[config.mk]
export PLATFORM = asap7
export DESIGN_NAME = mem_write_monitor
export DESIGN_NICKNAME = d
export VERILOG_FILES = /design/src/rtl/mem_write_monitor.sv
export SDC_FILE = /design/constraint.sdc
export NUM_CORES = 1
export LEC_CHECK = 0
export BUFFER_PORTS_ARGS = -buffer_cell BUFx2_ASAP7_75t_R
export CORE_AREA = 1 1 22 22.2
export CORNER = TC
export CTS_CLUSTER_DIAMETER = 5
export DETAILED_ROUTE_END_ITERATION = 16
export DIE_AREA = 0 0 23 23.2
export GPL_ROUTABILITY_DRIVEN = 0
export SLEW_MARGIN = 20
export SYNTH_ARGS = -nofsm -noshare
export SYNTH_HDL_FRONTEND = slang
export SYNTH_SLANG_ARGS = --single-unit
[constraint.sdc]
# times in ps, capacitances in fF
create_clock -name clk -period 880 [get_ports clk]
set_clock_uncertainty 5 [all_clocks]
set_input_delay 88 -clock clk [delete_from_list [all_inputs] [get_ports clk]]
set_output_delay 88 -clock clk [all_outputs]
set_load 2 [all_outputs]
[src/rtl/mem_write_monitor.sv]
// Pass/fail/timeout monitor snooping the MIPS data-memory write port.
// Optional MEM_WRITE_MONITOR_HIST_EN adds an 8-deep write history.
module mem_write_monitor #(
    parameter int AW      = 64,
    parameter int DW      = 64,
    parameter int NSIG    = 4,
    parameter int CW      = 10,
    parameter int TIMEOUT = 512,
    parameter int ORDERED = 0,
    localparam int IW     = (NSIG > 1) ? $clog2(NSIG) : 1
) (
    input  logic               clk,
    input  logic               reset,
    input  logic               start,
    input  logic [1:0]         memwrite,
    input  logic [AW-1:0]      dataadr,
    input  logic [DW-1:0]      writedata,
    input  logic [NSIG*AW-1:0] sig_addr,
    input  logic [NSIG*DW-1:0] sig_data,
    input  logic [NSIG-1:0]    sig_en,
    output logic               busy,
    output logic               done,
    output logic               pass,
    output logic               fail,
    output logic               timeout,
    output logic [IW-1:0]      match_idx,
    output logic [CW-1:0]      cycles,
    output logic [CW-1:0]      wr_count
`ifdef MEM_WRITE_MONITOR_HIST_EN
    ,
    input  logic [2:0]         hist_idx,
    output logic [AW-1:0]      hist_addr,
    output logic [DW-1:0]      hist_data
`endif
);

    localparam logic [2:0] S_IDLE = 3'd0;
    localparam logic [2:0] S_RUN  = 3'd1;
    localparam logic [2:0] S_PASS = 3'd2;
    localparam logic [2:0] S_FAIL = 3'd3;
    localparam logic [2:0] S_TMO  = 3'd4;

    localparam logic [CW-1:0] TO_LAST = CW'(TIMEOUT - 1);
    localparam logic [CW-1:0] CMAX    = '1;

    logic [2:0]      state, st_nx;
    logic [CW-1:0]   cyc_nx, wc_nx, cyc_inc;
    logic [IW-1:0]   ptr, ptr_nx, mi_nx;
    logic [NSIG-1:0] hit;
    logic            wr;

    logic            any_hit;
    logic [IW-1:0]   low_idx;
    logic            cur_ok, nxt_ok, fl_ok;
    logic [IW-1:0]   cur, nxt, fl_idx;

    // A write counts only in RUN, never on the arming cycle, never when X
    assign wr = (state == S_RUN) && !start && ((|memwrite) === 1'b1);

    // Full-width signature compare; unknown inputs resolve to no hit
    always_comb begin
        hit = '0;
        for (int i = 0; i < NSIG; i++) begin
            hit[i] = ((sig_en[i]
                     & (dataadr   == sig_addr[i*AW +: AW])
                     & (writedata == sig_data[i*DW +: DW])) === 1'b1);
        end
    end

    // Lowest hit index for unordered mode
    always_comb begin
        any_hit = 1'b0;
        low_idx = '0;
        for (int i = 0; i < NSIG; i++) begin
            if (!any_hit && hit[i]) begin
                any_hit = 1'b1;
                low_idx = IW'(i);
            end
        end
    end

    // Ordered mode: current slot, slot after it, and out-of-order hit
    always_comb begin
        cur_ok = 1'b0;
        cur    = '0;
        nxt_ok = 1'b0;
        nxt    = '0;
        fl_ok  = 1'b0;
        fl_idx = '0;
        for (int i = 0; i < NSIG; i++) begin
            if (!cur_ok && sig_en[i] && i >= int'(ptr)) begin
                cur_ok = 1'b1;
                cur    = IW'(i);
            end
        end
        for (int i = 0; i < NSIG; i++) begin
            if (cur_ok && !nxt_ok && sig_en[i] && i > int'(cur)) begin
                nxt_ok = 1'b1;
                nxt    = IW'(i);
            end
            if (cur_ok && !fl_ok && hit[i] && i > int'(cur)) begin
                fl_ok  = 1'b1;
                fl_idx = IW'(i);
            end
        end
    end

    // Next-state, counters and match bookkeeping
    always_comb begin
        st_nx   = state;
        cyc_nx  = cycles;
        wc_nx   = wr_count;
        ptr_nx  = ptr;
        mi_nx   = match_idx;
        cyc_inc = (cycles == CMAX) ? cycles : cycles + 1'b1;
        if (start) begin
            st_nx  = S_RUN;
            cyc_nx = '0;
            wc_nx  = '0;
            ptr_nx = '0;
            mi_nx  = '0;
        end else if (state == S_RUN) begin
            cyc_nx = cyc_inc;
            if (wr) begin
                wc_nx = (wr_count == CMAX) ? wr_count : wr_count + 1'b1;
                if (ORDERED == 0) begin
                    if (any_hit) begin
                        st_nx = S_PASS;
                        mi_nx = low_idx;
                    end
                end else begin
                    if (cur_ok && hit[cur]) begin
                        if (nxt_ok) begin
                            ptr_nx = nxt;
                        end else begin
                            st_nx = S_PASS;
                            mi_nx = cur;
                        end
                    end else if (fl_ok) begin
                        st_nx = S_FAIL;
                        mi_nx = fl_idx;
                    end
                end
            end
            // A match on the final cycle takes precedence over timeout
            if (st_nx == S_RUN && cyc_inc >= TO_LAST) begin
                st_nx = S_TMO;
            end
        end
    end

    // State and counter registers
    always_ff @(posedge clk or negedge reset) begin
        if (!reset) begin
            state     <= S_IDLE;
            cycles    <= '0;
            wr_count  <= '0;
            ptr       <= '0;
            match_idx <= '0;
        end else begin
            state     <= st_nx;
            cycles    <= cyc_nx;
            wr_count  <= wc_nx;
            ptr       <= ptr_nx;
            match_idx <= mi_nx;
        end
    end

    assign busy    = (state == S_RUN);
    assign pass    = (state == S_PASS);
    assign fail    = (state == S_FAIL);
    assign timeout = (state == S_TMO);
    assign done    = pass | fail | timeout;

`ifdef MEM_WRITE_MONITOR_HIST_EN
    logic [AW-1:0] h_addr [8];
    logic [DW-1:0] h_data [8];
    logic [2:0]    h_wp;
    logic [2:0]    h_rd;

    // Circular history of writes seen in RUN, cleared on every arm
    always_ff @(posedge clk or negedge reset) begin
        if (!reset) begin
            h_wp <= '0;
            for (int i = 0; i < 8; i++) begin
                h_addr[i] <= '0;
                h_data[i] <= '0;
            end
        end else if (start) begin
            h_wp <= '0;
            for (int i = 0; i < 8; i++) begin
                h_addr[i] <= '0;
                h_data[i] <= '0;
            end
        end else if (wr) begin
            h_addr[h_wp] <= dataadr;
            h_data[h_wp] <= writedata;
            h_wp         <= h_wp + 3'd1;
        end
    end

    assign h_rd      = h_wp - 3'd1 - hist_idx;
    assign hist_addr = h_addr[h_rd];
    assign hist_data = h_data[h_rd];
`endif

endmodule

[asap7_excerpts/config.mk]
# Excerpt of asap7/config.mk
# A value set with ?= is a default, which the design's own settings replace.
export DONT_USE_CELLS          = *x1p*_ASAP7* *xp*_ASAP7*
export DONT_USE_CELLS          += SDF* ICG*
export IO_PLACER_H             ?= M4
export IO_PLACER_V             ?= M5
export MIN_ROUTING_LAYER       ?= M2
export MIN_CLK_ROUTING_LAYER   ?= M4
export MAX_ROUTING_LAYER       ?= M7
[asap7_excerpts/tech.lef]
# Excerpt of asap7/lef/asap7_tech_1x_201209.lef
LAYER M2
  TYPE ROUTING ;
  DIRECTION HORIZONTAL ;
  WIDTH 0.018 ;
  PITCH 0.045 0.036 ;
END M2
LAYER M3
  TYPE ROUTING ;
  DIRECTION VERTICAL ;
  PITCH 0.036 ;
  WIDTH 0.018 ;
END M3
LAYER M4
  TYPE ROUTING ;
  DIRECTION HORIZONTAL ;
  PITCH 0.048 ;
  WIDTH 0.024 ;
END M4
LAYER M5
  TYPE ROUTING ;
  DIRECTION VERTICAL ;
  PITCH 0.048 ;
  WIDTH 0.024 ;
END M5
LAYER M6
  TYPE ROUTING ;
  DIRECTION HORIZONTAL ;
  PITCH 0.064 ;
  WIDTH 0.032 ;
END M6
LAYER M7
  TYPE ROUTING ;
  DIRECTION VERTICAL ;
  PITCH 0.064 ;
  WIDTH 0.032 ;
  TYPE ROUTING ;
  DIRECTION VERTICAL ;
END M7
# Excerpt of asap7/lef/asap7sc7p5t_28_R_1x_220121a.lef
SITE asap7sc7p5t
  CLASS CORE ;
  SIZE 0.054 BY 0.270 ;
END asap7sc7p5t
[asap7_excerpts/setRC.tcl]
# Excerpt of asap7/setRC.tcl
# Resistance in kohm and capacitance in fF, per um of wire. Final timing uses extracted values instead.
set_layer_rc -layer M2 -resistance 4.62311E-02 -capacitance 1.84542E-01
set_layer_rc -layer M3 -resistance 3.63251E-02 -capacitance 1.53955E-01
set_layer_rc -layer M4 -resistance 2.03083E-02 -capacitance 1.89434E-01
set_layer_rc -layer M5 -resistance 1.93005E-02 -capacitance 1.71593E-01
set_layer_rc -layer M6 -resistance 1.18619E-02 -capacitance 1.76146E-01
set_layer_rc -layer M7 -resistance 1.25311E-02 -capacitance 1.47030E-01
set_wire_rc -signal -resistance 3.23151E-02 -capacitance 1.73323E-01
set_wire_rc -clock -resistance 5.13971E-02 -capacitance 1.44549E-01
[asap7_excerpts/cells.lib]
/* Parts of the Liberty data used for synthesis and timing (excerpt, values as in the source). It
   holds, for a selection of cell families, the type with the most instances after synthesis of run
   1. It also covers part of the worst setup path after synthesis of run 1. Delay tables are given
   for some arcs of that path, cut to the rows and columns near its slews and loads. Where several
   tables fit an arc's edges, the slowest sets its delay; tables that set no delay on this path are
   left out. Units and nominal conditions, the same in each file, are given once. Other cells,
   attributes and tables are omitted. */
/* asap7/lib/NLDM/asap7sc7p5t_AO_RVT_TT_nldm_211120.lib.gz */
library (asap7sc7p5t_AO_RVT_TT_nldm_211120) {
  delay_model : table_lookup;
  capacitive_load_unit (1,ff);
  leakage_power_unit : "1pW";
  time_unit : "1ps";
  voltage_unit : "1V";
  nom_temperature : 25;
  nom_voltage : 0.7;
  operating_conditions (PVT_0P7V_25C) {
    process : 1;
    temperature : 25;
    voltage : 0.7;
  }
  lu_table_template (delay_template_7x7_x1) {
    variable_1 : input_net_transition;
    variable_2 : total_output_net_capacitance;
  }
  cell (AO22x1_ASAP7_75t_R) {
    area : 0.13122;
    leakage_power () {
      value : 109.675;
    }
    pin (Y) {
      direction : output;
      function : "(A1 * A2) + (B1 * B2)";
      timing () {
        related_pin : "B1";
        timing_sense : positive_unate;
        timing_type : combinational;
        when : "(!A1 * A2 * B2)";
        cell_fall (delay_template_7x7_x1) {
          index_1 ("20, 40");
          index_2 ("0.72, 1.44");
          values ( \
            "29.4518, 32.7635", \
            "35.6188, 38.9376" \
          );
        }
      }
    }
    pin (A1) {
      direction : input;
      capacitance : 0.373286;
    }
    pin (A2) {
      direction : input;
      capacitance : 0.408576;
    }
    pin (B1) {
      direction : input;
      capacitance : 0.396932;
    }
    pin (B2) {
      direction : input;
      capacitance : 0.423442;
    }
  }
}
/* asap7/lib/NLDM/asap7sc7p5t_INVBUF_RVT_TT_nldm_220122.lib.gz */
library (asap7sc7p5t_INVBUF_RVT_TT_nldm_211120) {
  lu_table_template (delay_template_7x7_x1) {
    variable_1 : input_net_transition;
    variable_2 : total_output_net_capacitance;
  }
  cell (INVx1_ASAP7_75t_R) {
    area : 0.04374;
    leakage_power () {
      value : 51.1588;
    }
    pin (Y) {
      direction : output;
      function : "!A";
      timing () {
        related_pin : "A";
        timing_sense : negative_unate;
        timing_type : combinational;
        cell_fall (delay_template_7x7_x1) {
          index_1 ("5, 10, 20");
          index_2 ("2.88, 5.76");
          values ( \
            "13.0781, 22.4237", \
            "14.8368, 24.1492", \
            "18.4017, 27.697" \
          );
        }
      }
    }
    pin (A) {
      direction : input;
      capacitance : 0.619928;
    }
  }
}
/* asap7/lib/NLDM/asap7sc7p5t_OA_RVT_TT_nldm_211120.lib.gz */
library (asap7sc7p5t_OA_RVT_TT_nldm_211120) {
  cell (OAI22x1_ASAP7_75t_R) {
    area : 0.1458;
    leakage_power () {
      value : 175.944;
    }
    pin (Y) {
      direction : output;
      function : "(!A1 * !A2) + (!B1 * !B2)";
    }
    pin (A1) {
      direction : input;
      capacitance : 1.07027;
    }
    pin (A2) {
      direction : input;
      capacitance : 1.2082;
    }
    pin (B1) {
      direction : input;
      capacitance : 0.978748;
    }
    pin (B2) {
      direction : input;
      capacitance : 1.12179;
    }
  }
}
/* asap7/lib/NLDM/asap7sc7p5t_SIMPLE_RVT_TT_nldm_211120.lib.gz */
library (asap7sc7p5t_SIMPLE_RVT_TT_nldm_211120) {
  lu_table_template (delay_template_7x7_x1) {
    variable_1 : input_net_transition;
    variable_2 : total_output_net_capacitance;
  }
  cell (AND3x2_ASAP7_75t_R) {
    area : 0.10206;
    pin (Y) {
      direction : output;
      function : "(A * B * C)";
      timing () {
        related_pin : "B";
        timing_sense : positive_unate;
        timing_type : combinational;
        cell_rise (delay_template_7x7_x1) {
          index_1 ("10, 20, 40");
          index_2 ("1.44, 2.88, 5.76");
          values ( \
            "29.0595, 33.2905, 40.3121", \
            "31.3807, 35.5937, 42.6091", \
            "35.785, 40.0174, 47.0362" \
          );
        }
      }
    }
    pin (A) {
      direction : input;
      capacitance : 0.590458;
    }
    pin (B) {
      direction : input;
      capacitance : 0.550805;
    }
    pin (C) {
      direction : input;
      capacitance : 0.584114;
    }
  }
  cell (NAND2x1_ASAP7_75t_R) {
    area : 0.08748;
    pin (Y) {
      direction : output;
      function : "(!A) + (!B)";
      timing () {
        related_pin : "B";
        timing_sense : negative_unate;
        timing_type : combinational;
        cell_rise (delay_template_7x7_x1) {
          index_1 ("10, 20");
          index_2 ("0.72, 1.44");
          values ( \
            "10.162, 13.1686", \
            "13.3084, 16.7799" \
          );
        }
      }
    }
    pin (A) {
      direction : input;
      capacitance : 0.990183;
    }
    pin (B) {
      direction : input;
      capacitance : 0.990331;
    }
  }
  cell (OR4x1_ASAP7_75t_R) {
    area : 0.10206;
    pin (Y) {
      direction : output;
      function : "(A) + (B) + (C) + (D)";
      timing () {
        related_pin : "B";
        timing_sense : positive_unate;
        timing_type : combinational;
        cell_fall (delay_template_7x7_x1) {
          index_1 ("10, 20");
          index_2 ("0.72, 1.44, 2.88");
          values ( \
            "35.3552, 39.434, 46.0291", \
            "37.5363, 41.6042, 48.1986" \
          );
        }
      }
      timing () {
        related_pin : "D";
        timing_sense : positive_unate;
        timing_type : combinational;
        cell_fall (delay_template_7x7_x1) {
          index_1 ("10, 20");
          index_2 ("0.72, 1.44");
          values ( \
            "37.6846, 41.7428", \
            "39.549, 43.6281" \
          );
        }
      }
    }
    pin (A) {
      direction : input;
      capacitance : 0.596175;
    }
    pin (B) {
      direction : input;
      capacitance : 0.551855;
    }
    pin (C) {
      direction : input;
      capacitance : 0.547777;
    }
    pin (D) {
      direction : input;
      capacitance : 0.567232;
    }
  }
  cell (OR5x1_ASAP7_75t_R) {
    area : 0.11664;
    pin (Y) {
      direction : output;
      function : "(A) + (B) + (C) + (D) + (E)";
      timing () {
        related_pin : "C";
        timing_sense : positive_unate;
        timing_type : combinational;
        cell_fall (delay_template_7x7_x1) {
          index_1 ("10, 20, 40");
          index_2 ("0.72, 1.44");
          values ( \
            "44.1317, 48.6544", \
            "46.1618, 50.6988", \
            "50.0224, 54.5835" \
          );
        }
      }
    }
    pin (A) {
      direction : input;
      capacitance : 0.516661;
    }
    pin (B) {
      direction : input;
      capacitance : 0.469667;
    }
    pin (C) {
      direction : input;
      capacitance : 0.468006;
    }
    pin (D) {
      direction : input;
      capacitance : 0.468636;
    }
    pin (E) {
      direction : input;
      capacitance : 0.505944;
    }
  }
  cell (XOR2x2_ASAP7_75t_R) {
    area : 0.16038;
    leakage_power () {
      value : 239.295;
    }
    pin (Y) {
      direction : output;
      function : "(A * !B) + (!A * B)";
    }
    pin (A) {
      direction : input;
      capacitance : 0.920837;
    }
    pin (B) {
      direction : input;
      capacitance : 0.972031;
    }
  }
}
The excerpt's cells in the synthesized netlist of run 1
{ "synth_cells_by_type": {"columns": ["cell_type", "n", "area_um2"], "rows": [
  ["INVx1", 283, 12.378],
  ["AO22x1", 157, 20.602],
  ["XOR2x2", 143, 22.934],
  ["OAI22x1", 137, 19.975],
  ["OR4x1", 129, 13.166],
  ["OR5x1", 14, 1.633],
  ["NAND2x1", 14, 1.225],
  ["AND3x2", 1, 0.102],
  ["types not in the excerpt (31)", 206, 30.880],
  ["total", 1084, 122.895]
]} }

Cell delays on the worst setup path before layout of run 1
OpenSTA, ideal clock, no wires.
{ "synth_launch": {"path_type": "in2reg", "port_arrival_ps": 88.0} }
{ "synth_arcs": {"columns": ["cell_type", "arc", "edges", "input_slew_ps", "load_cap_fF", "cell_delay_ps", "t_out_ps"], "rows": [
  ["INVx1", "A to Y", "rise to fall", 0.0, 4.96, 18.1, 106.1],
  ["AO22x1", "B1 to Y", "fall to fall", 34.7, 0.59, 33.4, 139.5],
  ["OR4x1", "A to Y", "fall to fall", 10.9, 0.47, 31.3, 170.8],
  ["OR5x1", "C to Y", "fall to fall", 12.2, 0.57, 43.6, 214.5],
  ["OR4x1", "D to Y", "fall to fall", 15.0, 0.55, 37.7, 252.1],
  ["OR4x1", "B to Y", "fall to fall", 12.8, 2.84, 46.5, 298.6],
  ["AO31x2", "A3 to Y", "fall to fall", 28.4, 3.62, 30.7, 329.3],
  ["NAND2x1", "B to Y", "fall to rise", 16.6, 0.55, 11.4, 340.7],
  ["AND3x2", "B to Y", "rise to rise", 16.7, 0.56, 28.1, 368.8]
]} }
{ "synth_capture": {"arrival_time_ps": 368.8, "t_required_ps": 855.1, "slack_ps": 486.3} }

==> results.py, run 1 <==
metrics = {
    "status": {
        "outcome": "finished, final reports clean",
    },
    "synth": {
        "yosysMostFrequentCell": "INVx1",
        "synth_area_um2": 123,
        "synth_common_cells": "INVx1 (283), AO22x1 (157), XOR2x2 (143)",
        "synth.yosys.seq_area_share_pct": 7.71,
        "avgSynthCellArea_um2": 0.113,
        "yosysTopAreaCellShare_pct": 18.7,
        "synth_area_leaders": "XOR2x2 (19%), AO22x1 (17%), OAI22x1 (16%)",
        "synth_flop_cell": "DFFASRHQNx1",
        "yosysWarnings": 1,
        "netlist_instances": 1084,
        "ys_ff_latch": 25,
        "synth_top_area_cell": "XOR2x2",
        "synth-async-reset-ratio_pct": 100,
        "synth.distinct_cells": 39,
    },
    "clock_network": {
        "numCtsBuffers": 3,
        "htree_num_levels": 1,
        "clk_latency_ps": 56,
        "cts_tree": "built",
        "postCtsSetupBuffers": 0,
        "cts_resized": 0,
        "clk_pin_slew_ps": 28,
        "numClockSinks": 25,
        "cts_max_path_buffers": 2,
        "ctsHoldBuffers": 0,
        "root_buffer": "BUFx4",
    },
    "setup_path": {
        "cp_cell_sequence": "BUFx2 -> INVx1 -> AO22x1 -> OR4x1 -> OR4x1 -> OR4x2 -> OA33x2 -> AO31x2 -> NAND2x1 -> AND3x2",
        "r2r_setup_slack_ps": 484,
        "required_ps": 915,
        "startpoint_type": "input pin",
        "crit_family": "simple AND/OR/NAND/NOR gates",
        "path_buf_inv": 2,
        "worstReg2RegStart": "state[2]",
        "r2r_end": "wr_count[8]",
        "path_max_fanout": 6,
        "worstSetupPathDepth": 10,
        "r2r_cells": 10,
        "cp.arrival_ps": 453,
        "cpPeakStageDelay_ps": 54,
        "end_kind": "flip-flop",
        "slowest_stage": "OR4x2",
        "path_class": "input pin to flip-flop",
        "cp_common_cell": "OR4x1",
    },
    "power": {
        "p_comb_share_pct": 83.1,
        "netSwitchingFraction_pct": 47.2,
        "clkPwrFrac_pct": 7.9,
        "leakage_nw": 125,
        "power.switching_uw": 111,
        "power_density_nw_per_um2": 1330,
        "ir_worst_vdd_mv": 0.624,
        "seq_power_share_pct": 9.0,
        "p_int_uw": 124,
    },
    "detailed_routing": {
        "first_pass_iters": 6,
        "drt-wirelength-per-cell_um": 5.05,
        "ant_nets": 0,
        "via_count": 17600,
        "drc": 0,
        "viasPerCell": 9.10,
        "wirelength_um": 9780,
        "drt_iter0_markers": 424,
    },
    "timing": {
        "post-route-period-util_pct": 47.5,
        "setup_viol": 0,
        "drv_slew": 0,
        "tightestPinTransition_ps": 142,
        "finalHoldViolations": 0,
        "holdWs_ps": 40.4,
        "slew_headroom_pct": 55.5,
        "layout_min_cycle_time_ps": 418,
        "rsz0062_at_grt": "no",
        "setup_tns_ps": 0,
        "max_freq_ghz": 2.39,
    },
    "die": {
        "die-area_um2": 534,
        "initial_utilization_pct": 27.9,
        "die_x_um": 23,
        "fp.dieH_um": 23.2,
        "rows": 78,
        "io_pins": 676,
        "core_area_um2": 441,
    },
    "global_routing": {
        "grt_first_pass_wirelength_um": 12200,
        "overflow": 0,
        "grt_pass1_vias": 15400,
        "grt_usage_pct": 20.8,
        "grt_max_degree": 26,
    },
    "layout": {
        "nFillCells": 2523,
        "area_growth_pct": 44.4,
        "diodes": 0,
        "drive_gt1_share_pct": 49.4,
        "fin_cells": 1936,
        "final_net_count": 2430,
    },
    "min_path": {
        "hold_path_class": "input pin to asynchronous set/reset pin",
    },
    "place": {
        "dp_hpwl_um": 8790,
        "placed_cells": 1932,
        "io_buffers": 675,
    },
    "run": {
        "drv_cap": 0,
    },
}
## stage by stage
stage / cell area [um2] / setup WS [ps] / total power, mW / utilization, %
final: 177 / 462 / 0.235 / 40.2
after global routing: 177 / 465 / 0.238 / 40.2
after CTS: 177 / 473 / 0.229 / 40.2
after detailed placement: 177 / 409 / 0.210 / 40.1
after global placement: 177 / 407 / 0.210 / 40.1
after floorplan: 124 / 486 / 0.113 / -
## how the worst max path moves through the flow
stage,from,endpoint,slack (ps)
floorplan,writedata[6],match_idx[0],486
global placement,writedata[12],match_idx[0],407
detailed placement,writedata[12],match_idx[0],409
CTS,writedata[12],match_idx[0],473
global route,writedata[12],match_idx[0],465
finish,writedata[12],match_idx[0],462
## cells by family after synthesis
logic type | Yosys count | share of synthesized area, %
DFF | 25 | 7.71
and+or+nand+nor | 217 | 17.5
other | 1 | 0.0356
xor gates and xnor gates | 167 | 21.8
AOI/OAI and AO/OA | 374 | 41.9
buffers and inverters | 300 | 11.1
## power groups by stage
stage	Sequential (mW)	Clock [mW]	Combinational (mW)
floorplan	0.0216	0	0.0912
CTS	0.0213	0.0186	0.189
finish	0.0213	0.0185	0.196
detailed placement	0.0219	0	0.189
global route	0.0213	0.0195	0.197
global placement	0.0219	0	0.188
## area by class of cell
class,count,area [um2],area share [%]
Clock buffer,3,0.306,0.172
Clock inverter,1,0.0875,0.0493
Inverter,293,13.0,7.32
Multi-Input combinational cell,758,99.8,56.2
Sequential cell,25,9.48,5.34
Tap cell,156,4.55,2.56
Tie cell,25,1.09,0.616
Timing Repair Buffer,675,49.2,27.7
## cell usage in the layout (no fill, tap or decap), drive strengths merged, types with 2 or more instances in the layout
cell       netlist  final
OR3             18     18
OA211            2      2
BUF              7    678
NOR2             8      8
AO21             9      9
AOI21            2      2
AO22           157    157
XNOR2           22     22
NAND2           14     14
AND3            16     16
INV            293    294
OR5             14     14
OAI22          137    137
TIEHI            1     25
OAI21           10     10
AND2             5      5
XOR2           145    145
OA21             2      2
AND4             3      3
OR4            130    130
AO222            4      4
DFFASRHQN       25     25
AO221           48     48
OR2              7      7
## sequential cells by signal, indices dropped and copies added, names as in the netlist
name       cells
state          3
match_idx      2
wr_count      10
cycles        10
## layer usage
metal	wire length, um	global-route usage, %
M7	24	0.434
M6	67	0.969
M5	1100	12.4
M4	2080	16.7
M3	3640	34.3
M2	2860	39.9
No activity file was read; power rests on OpenSTA's default activity.
==> inputs of run 2 (changes only) <==
Settings changed: CORE_AREA 1 1 22 22.2 to 1 1 22.1 22.3, DIE_AREA 0 0 23 23.2 to 0 0 23.1 23.3.
Clock period 880 ps to 415 ps, I/O delays scaled along.
==> run 2 against run 1 <==
  * Register-to-register slack got worse by 440 ps
  * Sequential share of layout area is 0.17 points lower
  * Via count up 2.3%
  * Hold slack worse by 34 ps
  * Critical path type is now flip-flop to flip-flop
  * Largest power group unchanged
==> results.py, run 2 (synthesis gave the netlist of run 1 again) <==
metrics = {
    "layout": {
        "layout_common_cells": "BUFx2 (677), INVx1 (283), AO22x1 (157)",
        "multiInputGateArea_um2": 99.8,
        "nFillCells": 2602,
        "diodes": 0,
        "area_growth_pct": 49.3,
        "drive_gt1_share_pct": 51.2,
        "top_regs": "cycles: 10 flops, wr_count: 10 flops, state: 3 flops",
        "design_area_um2": 183,
        "final_net_count": 2496,
        "fin_cells": 2002,
        "register_area_um2": 9.48,
        "final_common_cell": "BUFx2",
    },
    "min_path": {
        "hold_path_class": "input pin to asynchronous set/reset pin",
    },
    "clock_network": {
        "clk_pin_slew_ps": 27,
        "htree_num_levels": 1,
        "numClockSinks": 25,
        "ctsHoldBuffers": 2,
        "cts_resized": 0,
        "root_buffer": "BUFx4",
        "postCtsSetupBuffers": 0,
        "cts_tree": "built",
        "numCtsBuffers": 3,
        "cts_max_path_buffers": 2,
        "clk_latency_ps": 56,
    },
    "detailed_routing": {
        "wirelength_um": 10000,
        "viasPerCell": 9.01,
        "first_pass_iters": 4,
        "drt-wirelength-per-cell_um": 5.00,
        "via_count": 18000,
        "ant_nets": 0,
        "drc": 0,
        "drt_iter0_markers": 455,
        "routed-wl-m4_um": 2190,
        "dr_wl_m3_um": 3800,
        "wl_m2_um": 2880,
    },
    "setup_path": {
        "r2r_cells": 8,
        "r2r_setup_slack_ps": 41,
        "r2r_end": "cycles[5]",
        "end_kind": "flip-flop",
        "startpoint": "cycles[2]",
        "required_ps": 451,
        "startpoint_type": "flip-flop",
        "path_max_fanout": 5,
        "cp.arrival_ps": 410,
        "path_class": "flip-flop to flip-flop",
        "worstReg2RegStart": "cycles[2]",
    },
    "die": {
        "fp.dieH_um": 23.3,
        "rows": 78,
        "die_x_um": 23.1,
        "initial_utilization_pct": 27.7,
        "die-area_um2": 538,
        "core_area_um2": 444,
        "io_pins": 676,
    },
    "timing": {
        "layout_min_cycle_time_ps": 374,
        "setup_viol": 0,
        "post-route-period-util_pct": 90.1,
        "max_freq_ghz": 2.67,
        "setup_tns_ps": 0,
        "rsz0062_at_grt": "no",
        "holdWs_ps": 6.07,
        "slew_headroom_pct": 50.8,
        "tightestPinTransition_ps": 158,
        "finalHoldViolations": 0,
        "drv_slew": 0,
    },
    "global_routing": {
        "overflow": 0,
        "grt_usage_pct": 21.1,
        "grt_pass1_vias": 15800,
        "grt_first_pass_wirelength_um": 12500,
        "grt_max_degree": 26,
    },
    "place": {
        "dpl-instance-area_um2": 183,
        "io_buffers": 675,
        "dp_hpwl_um": 9090,
        "placed_cells": 1996,
    },
    "power": {
        "leakage_nw": 132,
        "ir_worst_vdd_mv": 1.09,
        "power_density_nw_per_um2": 2850,
        "fin_total_pwr_uw": 524,
    },
    "run": {
        "drv_cap": 0,
    },
    "status": {
        "outcome": "finished, final reports clean",
    },
}
## run 2: cell count changes in the layout (fill, tap and decap cells not counted)
cell / before / now
BUFx3: 0 / 62
BUFx2: 675 / 677
BUFx6f: 0 / 2
BUFx10: 0 / 1
INVx4: 2 / 1
## run 2: cell type report
type	instances	share of cell area, %
multi-input combinational	758	54.4
tie	25	0.596
sequential	25	5.17
clock buffer	4	0.278
inverter	293	7.08
timing repair buffer	741	30.0
tap	156	2.48
## run 2: layer usage
metal | vias to the layer above | global-route usage [%] | share of wire (%)
M7 | - | 0.749 | 0.40
M6 | 18 | 0.586 | 0.72
M1 | 5573 | - | -
M4 | 742 | 17.0 | 22
M2 | 8965 | 40.6 | 29
M3 | 2659 | 35.9 | 38
M5 | 72 | 11.1 | 10
## run 2: per-stage QoR
step | utilization, % | setup WS, ps
floorplan | - | 46.9
global placement | 41.2 | 9.46
detailed placement | 41.2 | 7.99
CTS | 41.4 | 42.7
global route | 41.4 | 33.0
finish | 41.4 | 40.9
## run 2: worst max path at each step
stage,end,slack (ps),cells past startpoint
floorplan,wr_count[8],47,11
global placement,match_idx[0],9,11
detailed placement,match_idx[0],8,10
CTS,cycles[5],43,8
global route,cycles[5],33,8
finish,cycles[5],41,8
## run 2: power by group
group	switching, mW	internal, mW	leakage [nW]
combinational	0.215	0.218	128
clock	0.0226	0.0233	0.665
sequential	0.00177	0.0430	3.66
## run 2: critical path, stage by stage, from the launching register on
cell         delay [ps]
DFFASRHQNx1          76
OR3x1                42
OR5x1                64
OR3x1                45
NOR2x1               23
OR3x1                33
OR3x1                26
XNOR2x2              24
AND2x2               19
==> inputs of run 3 (changes only) <==
Settings changed: RECOVER_POWER from default to 100.
==> run 3 against run 2 <==
  * Hold slack got worse by 0.27 ps
  * Count of clock-buffer cells in the layout unchanged
  * Wire length decreased by 0.15%
  * Critical path depth unchanged
  * Non-clock buffer count unchanged
  * Clock power about the same
  * First-iteration DRC count decreased by 4.8%
==> results.py, run 3 (synthesis gave the netlist of run 1 again) <==
metrics = {
    "die": {
        "fp.dieH_um": 23.3,
        "initial_utilization_pct": 27.7,
        "rows": 78,
        "io_pins": 676,
        "die_x_um": 23.1,
        "core_area_um2": 444,
        "die-area_um2": 538,
    },
    "clock_network": {
        "cts_resized": 0,
        "cts_max_path_buffers": 2,
        "clk_latency_ps": 55,
        "cts_tree": "built",
        "ctsHoldBuffers": 2,
        "numClockSinks": 25,
        "htree_num_levels": 1,
        "clk_pin_slew_ps": 27,
        "postCtsSetupBuffers": 0,
        "numCtsBuffers": 3,
        "root_buffer": "BUFx4",
    },
    "power": {
        "p_comb_share_pct": 82.7,
        "p_int_uw": 284,
        "clkPwrFrac_pct": 8.8,
        "netSwitchingFraction_pct": 45.7,
        "power.switching_uw": 239,
        "seq_power_share_pct": 8.6,
        "ir_worst_vdd_mv": 1.09,
        "power_density_nw_per_um2": 2850,
        "fin_total_pwr_uw": 523,
        "leakage_nw": 132,
    },
    "place": {
        "dpl-instance-area_um2": 183,
        "io_buffers": 675,
        "dp_hpwl_um": 9090,
    },
    "layout": {
        "top_regs": "cycles: 10 flops, wr_count: 10 flops, state: 3 flops",
        "postLayoutCoreUtil_pct": 41.4,
        "final_common_cell": "BUFx2",
        "area_growth_pct": 49.2,
        "drive_gt1_share_pct": 51.2,
        "final_net_count": 2496,
        "layout_common_cells": "BUFx2 (679), INVx1 (284), AO22x1 (157)",
        "design_area_um2": 183,
        "diodes": 0,
    },
    "setup_path": {
        "worstReg2RegStart": "cycles[2]",
        "startpoint_type": "flip-flop",
        "cp.arrival_ps": 412,
        "r2r_cells": 8,
        "path_class": "flip-flop to flip-flop",
        "path_buf_inv": 0,
        "cp_cell_sequence": "OR3x1 -> OR5x1 -> OR3x1 -> NOR2x1 -> OR3x1 -> OR3x1 -> XNOR2x2 -> AND2x2",
        "path_max_fanout": 5,
        "r2r_setup_slack_ps": 40,
        "r2r_end": "cycles[5]",
        "required_ps": 451,
        "cpPeakStageDelay_ps": 76,
        "cp_common_cell": "OR3x1",
        "crit_family": "simple AND/OR/NAND/NOR gates",
        "end_kind": "flip-flop",
        "slowest_stage": "DFFASRHQNx1",
    },
    "detailed_routing": {
        "wl_m2_um": 2810,
        "routed-wl-m4_um": 2220,
        "wirelength_um": 9990,
        "drt-wirelength-per-cell_um": 4.99,
        "first_pass_iters": 5,
        "via_count": 17900,
        "drt_iter0_markers": 433,
        "viasPerCell": 8.96,
        "ant_nets": 0,
        "dr_wl_m3_um": 3770,
        "drc": 0,
    },
    "global_routing": {
        "overflow": 0,
        "grt_usage_pct": 21.1,
        "grt_max_degree": 26,
        "grt_first_pass_wirelength_um": 12500,
        "grt_pass1_vias": 15800,
    },
    "timing": {
        "drv_slew": 0,
        "holdWs_ps": 5.80,
        "max_freq_ghz": 2.66,
        "layout_min_cycle_time_ps": 375,
        "slew_headroom_pct": 50.8,
        "setup_viol": 0,
        "finalHoldViolations": 0,
        "rsz0062_at_grt": "no",
        "post-route-period-util_pct": 90.4,
        "setup_tns_ps": 0,
        "tightestPinTransition_ps": 157,
    },
    "min_path": {
        "hold_path_class": "input pin to asynchronous set/reset pin",
    },
    "status": {
        "outcome": "finished, final reports clean",
    },
    "run": {
        "drv_cap": 0,
    },
}
## run 3: cell types whose count changed in the layout (fill, tap and decap cells not counted)
cell and delta:
INVx1 +1, INVx4 -1, BUFx2 +2, BUFx3 -2
## run 3: cell type report
type                       count  area (um2)
tap                          156        4.55
multi-input combinational    758        99.8
sequential                    25        9.48
timing repair buffer         741        55.0
clock buffer                   4       0.510
tie                           25        1.09
inverter                     293        12.9
fill                        2603         260
## run 3: worst register-to-register path, stage delays in order (launching register included)
cell and delay [ps]:
DFFASRHQNx1 76, OR3x1 42, OR5x1 64, OR3x1 46, NOR2x1 24, OR3x1 34
OR3x1 27, XNOR2x2 25, AND2x2 19
## run 3: power groups by stage
stage	Clock, mW	Sequential, mW	Combinational, mW
floorplan	0	0.0458	0.193
global placement	0	0.0461	0.417
detailed placement	0	0.0461	0.417
CTS	0.0463	0.0447	0.419
global route	0.0486	0.0448	0.436
finish	0.0459	0.0448	0.432
## run 3: how the worst max path moves through the flow
stage / slack (ps) / startpoint / cells past startpoint / end
after detailed placement: 8 / writedata[12] / 10 / match_idx[0]
final: 40 / cycles[2] / 8 / cycles[5]
after floorplan: 47 / state[2] / 11 / wr_count[8]
after CTS: 43 / cycles[2] / 8 / cycles[5]
after global placement: 9 / writedata[28] / 11 / match_idx[0]
after global routing: 33 / cycles[2] / 8 / cycles[5]
## run 3: per-layer routing
| metal | vias up | track usage, % | share of wire, % |
|---|---|---|---|
| M1 | 5573 | - | - |
| M2 | 8808 | 40.6 | 28 |
| M3 | 2689 | 35.9 | 38 |
| M4 | 769 | 17.0 | 22 |
| M5 | 80 | 11.1 | 11 |
| M6 | 14 | 0.586 | 0.96 |
| M7 | - | 0.749 | 0.39 |
## run 3: through the flow
| stage | setup WS (ps) | instances |
|---|---|---|
| finish | 39.7 | 2002 |
| floorplan | 46.9 | 1108 |
| CTS | 42.7 | 2002 |
| global route | 33.0 | 2002 |
| detailed placement | 7.99 | 1996 |
| global placement | 9.46 | 1996 |
